--- config.mk ---
export PLATFORM = ihp-sg13g2
export DESIGN_NAME = sram_access_ctrl_flat
export DESIGN_NICKNAME = d
export VERILOG_FILES = /design/src/rtl/sram_access_ctrl_if.sv /design/src/rtl/sram_access_ctrl.sv /design/src/flat_wrapper.sv
export SDC_FILE = /design/constraint.sdc
export NUM_CORES = 1
export LEC_CHECK = 0
export ABC_CLOCK_PERIOD_IN_PS = 2500
export BUFFER_PORTS_ARGS = -buffer_cell sg13g2_buf_2
export CAP_MARGIN = 40
export CORE_ASPECT_RATIO = 0.8
export CORE_MARGIN = 20
export CORE_UTILIZATION = 48
export CTS_CLUSTER_SIZE = 5
export DETAILED_ROUTE_END_ITERATION = 7
export HOLD_SLACK_MARGIN = 0.03
export PLACE_DENSITY_LB_ADDON = 0.25
export SYNTH_ARGS = -nofsm -noshare
export SYNTH_HDL_FRONTEND = slang
export SYNTH_SLANG_ARGS = --single-unit
--- constraint.sdc ---
create_clock -name clk -period 2.5 [get_ports clk]
set_input_delay 0.25 -clock clk [delete_from_list [all_inputs] [get_ports clk]]
set_output_delay 0.25 -clock clk [all_outputs]
set_load 0.05 [all_outputs]
--- src/rtl/sram_access_ctrl_if.sv ---
// rtl/sram_access_ctrl_if.sv - fetch and data requester bundle for sram_access_ctrl
interface sram_access_ctrl_if;
  logic        i_valid;
  logic        i_ready;
  logic [11:0] i_addr;
  logic        i_rvalid;
  logic [31:0] i_rdata;

  logic        d_valid;
  logic        d_ready;
  logic        d_we;
  logic [11:0] d_addr;
  logic [31:0] d_wdata;
  logic [3:0]  d_be;
  logic        d_rvalid;
  logic [31:0] d_rdata;

  modport master (
    output i_valid, i_addr, d_valid, d_we, d_addr, d_wdata, d_be,
    input  i_ready, i_rvalid, i_rdata, d_ready, d_rvalid, d_rdata
  );

  modport slave (
    input  i_valid, i_addr, d_valid, d_we, d_addr, d_wdata, d_be,
    output i_ready, i_rvalid, i_rdata, d_ready, d_rvalid, d_rdata
  );
endinterface

--- src/rtl/sram_access_ctrl.sv ---
// rtl/sram_access_ctrl.sv - 4096x32 SRAM arbiter with read return pipeline and power sequencing
// Optional idle-sleep support enabled by defining SRAM_ACCESS_CTRL_AUTOSLEEP_EN.
module sram_access_ctrl #(
  parameter int IDLE_CYCLES = 16,
  parameter int WAKE_CYCLES = 2
) (
  input  logic                clk,
  input  logic                rstb,
  sram_access_ctrl_if.slave   req,
  input  logic                sd_req,
  output logic                sram_ceb,
  output logic                sram_web,
  output logic [11:0]         sram_a,
  output logic [31:0]         sram_d,
  output logic [31:0]         sram_bweb,
  input  logic [31:0]         sram_q,
  output logic                sram_slp,
  output logic                sram_sd,
  output logic [1:0]          pwr_state
);

  typedef enum logic [1:0] {
    ST_RUN      = 2'd0,
    ST_SLEEP    = 2'd1,
    ST_WAKE     = 2'd2,
    ST_SHUTDOWN = 2'd3
  } pwr_state_e;

  localparam logic [3:0] WAKE_LAST = 4'(WAKE_CYCLES - 1);

  pwr_state_e  state;
  pwr_state_e  state_nxt;

  logic        run_ok;
  logic        grant_i;
  logic        grant_d;
  logic        prio_d;

  logic        rd_pend;
  logic        rd_tag_d;
  logic        i_rvalid_q;
  logic        d_rvalid_q;
  logic [31:0] i_rdata_q;
  logic [31:0] d_rdata_q;

  logic [3:0]  wake_cnt;
  logic        wake_done;
  logic        idle_hit;
  logic        sd_nxt;
  logic        sd_q;

  // Gating with rstb keeps READY low while reset is held, even if a requester is already valid.
  assign run_ok = rstb && (state == ST_RUN) && !sd_req;

  always_comb begin
    grant_d = 1'b0;
    grant_i = 1'b0;
    if (run_ok) begin
      if (req.d_valid && (!req.i_valid || prio_d)) begin
        grant_d = 1'b1;
      end else if (req.i_valid) begin
        grant_i = 1'b1;
      end
    end
  end

  assign req.d_ready = grant_d;
  assign req.i_ready = grant_i;

  always_ff @(posedge clk or negedge rstb) begin
    if (!rstb) begin
      prio_d <= 1'b1;
    end else if (grant_d) begin
      prio_d <= 1'b0;
    end else if (grant_i) begin
      prio_d <= 1'b1;
    end
  end

  always_comb begin
    sram_ceb  = 1'b1;
    sram_web  = 1'b1;
    sram_a    = '0;
    sram_d    = '0;
    sram_bweb = '1;
    if (grant_d) begin
      sram_ceb = 1'b0;
      sram_web = ~req.d_we;
      sram_a   = req.d_addr;
      sram_d   = req.d_wdata;
      for (int n = 0; n < 4; n++) begin
        sram_bweb[8*n +: 8] = {8{~req.d_be[n]}};
      end
    end else if (grant_i) begin
      sram_ceb = 1'b0;
      sram_a   = req.i_addr;
    end
  end

  // The macro presents Q one edge after sampling; it is captured into the tagged port on the next edge.
  always_ff @(posedge clk or negedge rstb) begin
    if (!rstb) begin
      rd_pend    <= 1'b0;
      rd_tag_d   <= 1'b0;
      i_rvalid_q <= 1'b0;
      d_rvalid_q <= 1'b0;
      i_rdata_q  <= '0;
      d_rdata_q  <= '0;
    end else begin
      rd_pend    <= grant_i | (grant_d & ~req.d_we);
      rd_tag_d   <= grant_d;
      i_rvalid_q <= rd_pend & ~rd_tag_d;
      d_rvalid_q <= rd_pend & rd_tag_d;
      if (rd_pend && !rd_tag_d) begin
        i_rdata_q <= sram_q;
      end
      if (rd_pend && rd_tag_d) begin
        d_rdata_q <= sram_q;
      end
    end
  end

  assign req.i_rvalid = i_rvalid_q;
  assign req.d_rvalid = d_rvalid_q;
  assign req.i_rdata  = i_rdata_q;
  assign req.d_rdata  = d_rdata_q;

`ifdef SRAM_ACCESS_CTRL_AUTOSLEEP_EN
  localparam logic [7:0] IDLE_LAST = 8'(IDLE_CYCLES - 1);

  logic [7:0] idle_cnt;
  logic       idle_now;

  assign idle_now = !(req.i_valid || req.d_valid || sd_req || rd_pend);
  assign idle_hit = (state == ST_RUN) && idle_now && (idle_cnt >= IDLE_LAST);

  always_ff @(posedge clk or negedge rstb) begin
    if (!rstb) begin
      idle_cnt <= '0;
    end else if ((state != ST_RUN) || !idle_now) begin
      idle_cnt <= '0;
    end else if (idle_cnt != 8'hFF) begin
      idle_cnt <= idle_cnt + 8'd1;
    end
  end
`else
  assign idle_hit = 1'b0;
`endif

  assign wake_done = (wake_cnt == WAKE_LAST);

  always_ff @(posedge clk or negedge rstb) begin
    if (!rstb) begin
      wake_cnt <= '0;
    end else if ((state == ST_WAKE) && (state_nxt == ST_WAKE)) begin
      wake_cnt <= wake_cnt + 4'd1;
    end else begin
      wake_cnt <= '0;
    end
  end

  always_ff @(posedge clk or negedge rstb) begin
    if (!rstb) begin
      state <= ST_RUN;
    end else begin
      state <= state_nxt;
    end
  end

  // Shutdown waits for any outstanding read so its data is captured before the macro powers down.
  always_comb begin
    state_nxt = state;
    case (state)
      ST_RUN: begin
        if (sd_req && !rd_pend) begin
          state_nxt = ST_SHUTDOWN;
        end else if (idle_hit) begin
          state_nxt = ST_SLEEP;
        end
      end
      ST_SLEEP: begin
        if (sd_req) begin
          state_nxt = ST_SHUTDOWN;
        end else if (req.i_valid || req.d_valid) begin
          state_nxt = ST_WAKE;
        end
      end
      ST_WAKE: begin
        if (sd_req) begin
          state_nxt = ST_SHUTDOWN;
        end else if (wake_done) begin
          state_nxt = ST_RUN;
        end
      end
      ST_SHUTDOWN: begin
        if (!sd_req) begin
          state_nxt = ST_WAKE;
        end
      end
      default: state_nxt = ST_RUN;
    endcase
  end

  always_comb begin
    sd_nxt = (state_nxt == ST_SHUTDOWN);
  end

  always_ff @(posedge clk or negedge rstb) begin
    if (!rstb) begin
      sd_q <= 1'b0;
    end else begin
      sd_q <= sd_nxt;
    end
  end

`ifdef SRAM_ACCESS_CTRL_AUTOSLEEP_EN
  logic slp_nxt;
  logic slp_q;

  always_comb begin
    slp_nxt = (state_nxt == ST_SLEEP);
  end

  always_ff @(posedge clk or negedge rstb) begin
    if (!rstb) begin
      slp_q <= 1'b0;
    end else begin
      slp_q <= slp_nxt;
    end
  end

  assign sram_slp = slp_q;
`else
  assign sram_slp = 1'b0;
`endif

  assign sram_sd   = sd_q;
  assign pwr_state = state;

endmodule

--- src/flat_wrapper.sv ---
// flat-port wrapper written by rule: the top's interface ports become plain ports
module sram_access_ctrl_flat 
#(
  parameter int IDLE_CYCLES = 16,
  parameter int WAKE_CYCLES = 2
)
  (clk, rstb, sd_req, sram_ceb, sram_web, sram_a, sram_d, sram_bweb, sram_q, sram_slp, sram_sd, pwr_state, req_i_valid, req_i_addr, req_d_valid, req_d_we, req_d_addr, req_d_wdata, req_d_be, req_i_ready, req_i_rvalid, req_i_rdata, req_d_ready, req_d_rvalid, req_d_rdata);
  sram_access_ctrl_if req_i ();
  input  logic clk;
  input  logic rstb;
  input  logic sd_req;
  output logic sram_ceb;
  output logic sram_web;
  output logic [11:0] sram_a;
  output logic [31:0] sram_d;
  output logic [31:0] sram_bweb;
  input  logic [31:0] sram_q;
  output logic sram_slp;
  output logic sram_sd;
  output logic [1:0] pwr_state;
  input wire logic [$bits(req_i.i_valid)-1:0] req_i_valid;
  input wire logic [$bits(req_i.i_addr)-1:0] req_i_addr;
  input wire logic [$bits(req_i.d_valid)-1:0] req_d_valid;
  input wire logic [$bits(req_i.d_we)-1:0] req_d_we;
  input wire logic [$bits(req_i.d_addr)-1:0] req_d_addr;
  input wire logic [$bits(req_i.d_wdata)-1:0] req_d_wdata;
  input wire logic [$bits(req_i.d_be)-1:0] req_d_be;
  output wire logic [$bits(req_i.i_ready)-1:0] req_i_ready;
  output wire logic [$bits(req_i.i_rvalid)-1:0] req_i_rvalid;
  output wire logic [$bits(req_i.i_rdata)-1:0] req_i_rdata;
  output wire logic [$bits(req_i.d_ready)-1:0] req_d_ready;
  output wire logic [$bits(req_i.d_rvalid)-1:0] req_d_rvalid;
  output wire logic [$bits(req_i.d_rdata)-1:0] req_d_rdata;
  assign req_i.i_valid = req_i_valid;
  assign req_i.i_addr = req_i_addr;
  assign req_i.d_valid = req_d_valid;
  assign req_i.d_we = req_d_we;
  assign req_i.d_addr = req_d_addr;
  assign req_i.d_wdata = req_d_wdata;
  assign req_i.d_be = req_d_be;
  assign req_i_ready = req_i.i_ready;
  assign req_i_rvalid = req_i.i_rvalid;
  assign req_i_rdata = req_i.i_rdata;
  assign req_d_ready = req_i.d_ready;
  assign req_d_rvalid = req_i.d_rvalid;
  assign req_d_rdata = req_i.d_rdata;
  sram_access_ctrl #(.IDLE_CYCLES(IDLE_CYCLES), .WAKE_CYCLES(WAKE_CYCLES)) u_core (.clk(clk), .rstb(rstb), .req(req_i), .sd_req(sd_req), .sram_ceb(sram_ceb), .sram_web(sram_web), .sram_a(sram_a), .sram_d(sram_d), .sram_bweb(sram_bweb), .sram_q(sram_q), .sram_slp(sram_slp), .sram_sd(sram_sd), .pwr_state(pwr_state));
endmodule
==> impl_metrics.yaml, run 1 <==
cells_and_area:
  postLayoutCellArea_um2: 8990
  diodes: 0
  multi_input_area_um2: 2300
  seq_area_um2: 3720
  syn_to_final_growth_pct: 39.0
  drive_gt1_frac: 0.463
  fin_cells: 574
  post-route-util: 0.706
  nets: 670
  nFillCells: 576
timing:
  hold_ws_ps: 70.3
  slew_viol_final: 0
  skew_ps: 3.81
  finalCritPeriodShare: 0.732
  drv_fanout: 1
  clock.fmax_ghz: 0.546
  tightest_slew_ps: 299
  worst_slack_ps: 670
  fin_setup_tns_ps: 0
  finalSetupViolCount: 0
  slew_headroom: 0.881
  hold_violations: 0
  grt_setup_unrepaired: "no"
  period_needed_ps: 1830
yosys:
  synthMuxAreaShare: 0.180
  synth_compound_area_frac: 0.0530
  yosysSeqAreaShare: 0.576
  synthCells: 316
  yosys.area_share.simple: 0.117
  synth.avg_cell_area_um2: 20.5
  synthesis.area_um2: 6470
  synth_comb_area_leader: "multiplexers"
  ys_ff_latch: 76
  synth-xor-area-share: 0.00673
  syn-num-nets: 414
  synth_flop_cell: "dfrbpq_1"
  ys_warn_count: 1
  synthDistinctLibCells: 27
global_routing:
  grt_antenna_before_repair: 0
  grt_start_max_net_pins: 17
  grt_pass1_vias: 3191
  grt_pass1_wl_mm: 24.7
  grt.total_usage: 0.0945
  gr-total-overflow: 0
power_and_ir_drop:
  p_sw_frac: 0.191
  leakagePower_nw: 307
  totalPowerFinal_mw: 2.85
  power.density_nw_per_um2: 317
  p_seq_frac: 0.604
  pwr-share-clk: 0.276
  p_comb_frac: 0.120
  p_switching_uw: 545
  worst_ir_drop_vdd_v: 0.00599
  p_int_mw: 2.31
setup_path:
  path_cells: "nor2_2 -> and4_1 -> buf_1 -> nand2_1 -> buf_2"
  required_ps: 2250
  critPathKind: "register to primary output"
  cpMaxStageDelayCell: "and4_1"
  critPathMaxFanout: 8
  start_kind: "register"
  rrSetupSlack_ps: 1300
  endpoint_kind: "primary output"
  max_stage_delay_ps: 280
  arrival_ps: 1580
drt:
  drc: 0
  wl_metal2_mm: 9.56
  drtPass1Iterations: 4
  wl_mm: 17.4
  ant_nets: 0
  routedWlPerCell_um: 30.3
  vias_per_cell: 5.28
  vias: 3031
  drtIter0Drc: 148
  metal4_length_um: 175
  route.metal3.wl_mm: 7.68
  highest_layer: "Metal4"
die:
  die_h_um: 144
  core_area_um2: 12700
  initial_core_util: 0.508
  io_pins: 248
  die_area_um2: 24400
  die_x_um: 170
  rows: 26
  num_tap_cells: 0
placed_design:
  dpl.cell_count: 553
  place_area_um2: 8580
  io_buffers: 246
  post-dp-hpwl_mm: 14.9
  pre_cts_slack_ps: 883
  gp_congestion: 0.655
min_path:
  hold_class: "input pin to register"
clocking:
  cts_resized: 0
  clockRootBuffer: "buf_4"
  postCtsHoldBufs: 0
  cts_buffers: 17
  cts_tree: "done"
  htreeDepth: 4
  cts.clk_slew.worst_paths_ps: 30
  post-cts-setup-buffers: 0
  clock-sinks: 76
  clk_latency_ps: 330
  ctsLongestPathBuffers: 2
outcome:
  violations: "fanout limit"
  status: "complete, but fails checks"
job:
  drv_cap: 0
[worst max-delay path, delay by kind of cell, from the launching register on]
kind / cells / cell delay [ps]
flip-flops: 1 / 240
buffers and inverters: 2 / 390
AND/OR/NAND/NOR: 3 / 620
[worst paths after layout]
kind	startpoint	to	cells past startpoint
worst max-delay path	u_core.pwr_state[0]	sram_bweb[7]	5
worst min-delay path	req_d_we	u_core.rd_pend	2
worst max register to register	u_core.rd_pend	u_core.req.i_rdata[14]	4
worst min register to register	u_core.wake_cnt[0]	u_core.wake_cnt[0]	1
max in group asynchronous	rstb	u_core.req.d_rdata[5]	6
min in group asynchronous	rstb	u_core.req.i_rdata[20]	2
[kinds of logic after synthesis]
| logic type | after synthesis |
|---|---|
| other | 1 |
| AND/OR/NAND/NOR | 86 |
| AO/OA/AOI/OAI | 32 |
| flip-flops | 76 |
| XOR/XNOR | 3 |
| buffers and inverters | 54 |
| multiplexers | 64 |
[cells in the final DEF, fill, tap and decap left out, types with 3 or more instances in the layout]
cell type	instances
o21ai_1	3
nor2_1	4
nand3_1	15
nand2_1	21
inv_1	10
buf_1	39
a21o_1	14
mux2_1	64
and2_1	33
buf_2	246
a21oi_1	14
buf_8	16
dfrbpq_1	76
[power groups by stage]
stage	clock network, mW	logic [mW]	registers (mW)
2_1_floorplan	0	0.0652	1.86
3_3_place_gp	0	0.338	1.74
3_5_place_dp	0	0.343	1.74
4_1_cts	0.804	0.345	1.72
5_1_grt	0.844	0.361	1.73
6_report	0.788	0.342	1.72
[sequential cells by signal, summed over array words and instances (netlist names)]
name	count
u_core.req.i_rvalid	1
u_core.req.d_rdata	32
u_core.req.i_rdata	32
u_core.req.d_rvalid	1
u_core.prio_d	1
u_core.rd_pend	1
u_core.pwr_state	2
u_core.rd_tag_d	1
u_core.wake_cnt	4
u_core.sram_sd	1
[layout make-up]
cell class | instances | area share
tie | 1 | 0.000807
clock inverter | 4 | 0.00242
timing repair buffer | 285 | 0.280
clock buffer | 17 | 0.0436
sequential | 76 | 0.414
multi-input combinational | 185 | 0.256
inverter | 6 | 0.00363
[synthesized netlist by cell type (2+ instances only)]
master    instances  share of area
nand3_1          15          0.021
o21ai_1           3         0.0042
dfrbpq_1         76           0.58
nand2b_1          2         0.0028
nor2_1            4         0.0045
and2_1           33          0.046
xor2_1            2         0.0045
buf_1            40          0.045
mux2_1           64           0.18
inv_1             6         0.0050
nor2b_1           2         0.0028
nor3_1            2         0.0028
nand2_1          21          0.024
a21o_1           14          0.027
a21oi_1          14          0.020
buf_4             2         0.0045
buf_2             4         0.0056
buf_8             2         0.0073
and4_1            2         0.0045
[layer usage]
metal	up-vias	global-route usage
Metal3	31	0.146
Metal4	0	0
Metal5	-	0
Metal2	1385	0.245
Metal1	1615	-
Note: power is estimated with default switching activity, not from simulation.
==> run 2: changes to the inputs <==
--- a/config.mk
+++ b/config.mk
@@ -5,12 +5,12 @@
 export SDC_FILE = /design/constraint.sdc
 export NUM_CORES = 1
 export LEC_CHECK = 0
-export ABC_CLOCK_PERIOD_IN_PS = 2500
+export ABC_CLOCK_PERIOD_IN_PS = 1570
 export BUFFER_PORTS_ARGS = -buffer_cell sg13g2_buf_2
 export CAP_MARGIN = 40
 export CORE_ASPECT_RATIO = 0.8
 export CORE_MARGIN = 20
-export CORE_UTILIZATION = 48
+export CORE_UTILIZATION = 40
 export CTS_CLUSTER_SIZE = 5
 export DETAILED_ROUTE_END_ITERATION = 7
 export HOLD_SLACK_MARGIN = 0.03
==> constraint.sdc (replaced) <==
create_clock -name clk -period 1.57 [get_ports clk]
set_input_delay 0.157 -clock clk [delete_from_list [all_inputs] [get_ports clk]]
set_output_delay 0.157 -clock clk [all_outputs]
set_load 0.05 [all_outputs]
==> impl_metrics.yaml, run 2 (synthesis results as in run 1) <==
outcome:
  status: "complete, but fails checks"
  violations: "fanout limit"
setup_path:
  rr_startpoint: "u_core.rd_pend"
  critPathKind: "register to primary output"
  cp_common_cell: "buf_2"
  endpoint_kind: "primary output"
  critPathMaxFanout: 8
  r2r-end: "u_core.req.d_rdata[25]"
  cpMaxStageDelayCell: "dfrbpq_1"
  arrival_ps: 1330
  path_cells: "nor2b_2 -> and4_1 -> buf_2 -> nand2_1 -> buf_2"
  start_kind: "register"
  reg2regPathDepth: 3
  rrSetupSlack_ps: 580
  required_ps: 1410
  max_stage_delay_ps: 220
min_path:
  worstHoldEndpoint: "u_core.req.d_rdata[28]"
  holdPathStages: 2
  hold_class: "input pin to register"
  min-delay-start: "sram_q[28]"
timing:
  finalCritPeriodShare: 0.945
  hold_violations: 0
  finalSetupViolCount: 0
  slew_viol_final: 0
  clock.fmax_ghz: 0.674
  period_needed_ps: 1480
  drv_fanout: 1
  skew_ps: 8.65
  tightest_slew_ps: 240
  worst_slack_ps: 86.6
  slew_headroom: 0.904
cells_and_area:
  layout_commonest_cell: "buf_2"
  layout_common_cells: "buf_2, dfrbpq_1, mux2_1"
  nets: 674
  diodes: 0
  drive_gt1_frac: 0.478
  post-route-util: 0.606
  fin_cells: 578
  syn_to_final_growth_pct: 45.5
drt:
  ant_nets: 0
  routedWlPerCell_um: 30.4
  drtPass1Iterations: 4
  wl_mm: 17.6
  vias_per_cell: 5.23
  drc: 0
  drtIter0Drc: 120
  vias: 3023
clocking:
  clock-sinks: 76
  cts_buffers: 17
  htreeDepth: 4
  ctsLongestPathBuffers: 2
  clk_latency_ps: 290
  cts.clk_slew.worst_paths_ps: 30
  cts_tree: "done"
  clockRootBuffer: "buf_8"
global_routing:
  grt.total_usage: 0.0831
  gr-total-overflow: 0
  grt_pass1_vias: 3343
  grt_antenna_before_repair: 0
  grt_pass1_wl_mm: 25.7
  grt_start_max_net_pins: 17
die:
  rows: 29
  initial_core_util: 0.417
  die_x_um: 182
  die_h_um: 154
  io_pins: 248
  core_area_um2: 15500
  die_area_um2: 28000
  num_tap_cells: 0
power_and_ir_drop:
  totalPowerFinal_mw: 5.45
  p_sw_frac: 0.186
  p_seq_frac: 0.504
  leakagePower_nw: 467
  p_int_mw: 4.43
  p_switching_mw: 1.01
  pwr-share-clk: 0.395
  power.density_nw_per_um2: 579
  worst_ir_drop_vdd_v: 0.0142
  p_comb_frac: 0.100
placed_design:
  dpl.cell_count: 553
  post-dp-hpwl_mm: 14.8
  pre_cts_slack_ps: 217
  gp_congestion: 0.648
  io_buffers: 246
job:
  drv_cap: 0
run 2: cell types whose count changed in the layout (fill, tap and decap cells not counted):
| cell | previous run | this run |
|---|---|---|
| buf_1 | 39 | 33 |
| dlygate4sd3_1 | 0 | 1 |
| buf_8 | 16 | 1 |
| buf_16 | 0 | 16 |
| buf_4 | 1 | 0 |
| nand2_2 | 1 | 2 |
| buf_2 | 246 | 255 |
| nand2_1 | 21 | 20 |
run 2: per-layer routing:
metal   share of wire  wire (um)  vias to the layer above  track usage
Metal5              0          0                        -            0
Metal4         0.0044         77                        0            0
Metal3           0.46       8120                       14        0.138
Metal2           0.53       9380                     1392        0.201
Metal1              -          -                     1617            -
run 2: final cells by class:
class,count,area [um2]
multi-input cells,185,2310
clock buffers,17,749
fillers,775,6110
inverters,6,32.7
tie cells,1,7.26
repair buffers,289,2570
flip-flops and latches,76,3720
clock inverters,4,21.8
run 2: timing repair:
item	CTS	global route
setup buffers	0	3
endpoints found under the hold margin	1	0
hold buffers	1	0
endpoints found under the setup margin	5	63
pin swaps	0	1
resized for setup	1	8
run 2: critical path: cells and delay by family (launching register included):
kind / cells / cell delay [ps]
flops: 1 / 220
buf+inv: 2 / 320
simple gates: 3 / 500
run 2: power by group through the flow:
stage	combinational, mW	sequential [mW]	clock (mW)
floorplan	0.104	2.96	0
global placement	0.538	2.76	0
detailed placement	0.545	2.77	0
CTS	0.549	2.75	2.19
global route	0.578	2.76	2.26
finish	0.547	2.75	2.15
run 2: worst max path at each step:
stage / end / startpoint / depth (start not counted)
2_1_floorplan: sram_bweb[10] / u_core.pwr_state[0] / 5
3_3_place_gp: sram_d[17] / rstb / 7
3_5_place_dp: sram_d[26] / rstb / 7
4_1_cts: sram_bweb[12] / u_core.pwr_state[0] / 5
5_1_grt: sram_bweb[21] / u_core.pwr_state[1] / 5
6_report: sram_bweb[29] / u_core.pwr_state[1] / 5
run 2: through the flow:
step / setup TNS [ps] / hold slack [ps] / area, um2
2_1_floorplan: -1030 / 232 / 6470
3_3_place_gp: 0 / 302 / 8580
3_5_place_dp: 0 / 307 / 8580
4_1_cts: 0 / 38.3 / 9370
5_1_grt: -10.4 / 39.9 / 9410
6_report: 0 / 67.9 / 9410
==> run 3: changes to the inputs <==
--- a/config.mk
+++ b/config.mk
@@ -14,7 +14,7 @@
 export CTS_CLUSTER_SIZE = 5
 export DETAILED_ROUTE_END_ITERATION = 7
 export HOLD_SLACK_MARGIN = 0.03
-export PLACE_DENSITY_LB_ADDON = 0.25
+export PLACE_DENSITY = 0.78
 export SYNTH_ARGS = -nofsm -noshare
 export SYNTH_HDL_FRONTEND = slang
 export SYNTH_SLANG_ARGS = --single-unit
==> impl_metrics.yaml, run 3 (synthesis results as in run 1) <==
setup_path:
  crit_path_start: "u_core.pwr_state[1]"
  rr_startpoint: "u_core.rd_pend"
  start_kind: "register"
  crit_end: "sram_d[17]"
  r2r-end: "u_core.req.i_rdata[22]"
  critPathKind: "register to primary output"
  endpoint_kind: "primary output"
  required_ps: 1410
  rrSetupSlack_ps: 520
  critPathMaxFanout: 8
  arrival_ps: 1310
  reg2regPathDepth: 4
cells_and_area:
  nFillCells: 786
  layout_common_cells: "buf_2, dfrbpq_1, mux2_1"
  nets: 673
  diodes: 0
  layout_commonest_cell: "buf_2"
  syn_to_final_growth_pct: 45.6
  drive_gt1_frac: 0.478
global_routing:
  grt.total_usage: 0.0844
  grt_start_max_net_pins: 17
  grt_pass1_wl_mm: 26.0
  gr-total-overflow: 0
  grt_pass1_vias: 3337
  grt_antenna_before_repair: 0
drt:
  drtPass1Iterations: 4
  ant_nets: 0
  highest_layer: "Metal4"
  vias_per_cell: 5.30
  vias: 3059
  wl_metal2_mm: 9.12
  route.metal3.wl_mm: 8.75
  metal4_length_um: 158
  drtIter0Drc: 124
  wl_mm: 18.0
  routedWlPerCell_um: 31.2
  drc: 0
timing:
  grt_setup_unrepaired: "no"
  finalCritPeriodShare: 0.935
  drv_fanout: 1
  finalSetupViolCount: 0
  clock.fmax_ghz: 0.681
  worst_slack_ps: 102
  hold_violations: 0
  slew_viol_final: 0
  skew_ps: 4.67
  period_needed_ps: 1470
  hold_ws_ps: 66.0
  tightest_slew_ps: 253
  slew_headroom: 0.899
die:
  die_h_um: 154
  io_pins: 248
  die_x_um: 182
  die_area_um2: 28000
  rows: 29
  core_area_um2: 15500
  initial_core_util: 0.417
  num_tap_cells: 0
clocking:
  cts_buffers: 17
  cts.clk_slew.worst_paths_ps: 30
  ctsLongestPathBuffers: 2
  htreeDepth: 4
  cts_tree: "done"
  clk_latency_ps: 290
  clock-sinks: 76
  clockRootBuffer: "buf_8"
power_and_ir_drop:
  worst_ir_drop_vdd_v: 0.00699
  power.density_nw_per_um2: 577
  leakagePower_nw: 464
placed_design:
  post-dp-hpwl_mm: 15.2
  pre_cts_slack_ps: 182
  gp_congestion: 0.657
  io_buffers: 246
job:
  drv_cap: 0
outcome:
  status: "complete, but fails checks"
  violations: "fanout limit"
min_path:
  hold_class: "input pin to register"
==> run 3: changes by cell type in the layout (fill, tap and decap cells not counted) <==
cell / change
buf_2: -4
dfrbpq_2: +1
buf_4: +3
dfrbpq_1: -1
==> run 3: worst min path at each step <==
stage / from / end / depth (start not counted)
2_1_floorplan: req_d_we / u_core.rd_pend / 1
3_3_place_gp: u_core.wake_cnt[0] / u_core.wake_cnt[0] / 1
3_5_place_dp: u_core.req.i_rdata[9] / u_core.req.i_rdata[9] / 1
4_1_cts: sram_q[8] / u_core.req.d_rdata[8] / 2
5_1_grt: sram_q[8] / u_core.req.d_rdata[8] / 2
6_report: sram_q[12] / u_core.req.d_rdata[12] / 2
==> run 3: repair_timing <==
action                                  CTS  global route
cloned                                    0             0
hold buffers                              1             0
setup buffers                             1             2
hold endpoints to repair                  1             0
pin swaps                                 1             0
endpoints found under the setup margin   53            56
resized for setup                         1             4
==> run 3: metal layers <==
layer,up-vias,global-route usage
Metal1,1623,-
Metal2,1395,0.197
Metal3,41,0.146
Metal4,0,0
Metal5,-,0
==> run 3: final cells by class <==
class | instances | area, um2 | share of cell area
multi-input cells | 185 | 2310 | 0.245
tie cells | 1 | 7.26 | 0.000771
flip-flops and latches | 76 | 3720 | 0.395
inverters | 6 | 32.7 | 0.00347
repair buffers | 288 | 2580 | 0.274
clock buffers | 17 | 749 | 0.0796
clock inverters | 4 | 21.8 | 0.00231
==> run 3: worst max-delay path, cell delays in order, from the launching register on <==
cell,delay (ps)
dfrbpq_1,220
nor2b_2,80
and4_1,200
buf_2,130
buf_2,130
and2_1,110
buf_2,150
==> run 3: report_power, final <==
group          total (mW)  internal, mW  switching [mW]
Combinational       0.552         0.204           0.347
Clock                2.14          1.53           0.612
Sequential           2.75          2.70          0.0437
Total                5.44          4.44            1.00
==> run 3: stage by stage <==
| stage | instances | setup TNS (ps) | area (um2) | total power [mW] | utilization |
|---|---|---|---|---|---|
| finish | 577 | 0 | 9420 | 5.44 | 0.607 |
| global route | 577 | 0 | 9420 | 5.59 | 0.607 |
| CTS | 575 | 0 | 9390 | 5.47 | 0.605 |
| detailed placement | 552 | 0 | 8600 | 3.32 | 0.554 |
| global placement | 552 | 0 | 8600 | 3.30 | 0.554 |
| floorplan | 316 | -1030 | 6470 | 3.06 | - |
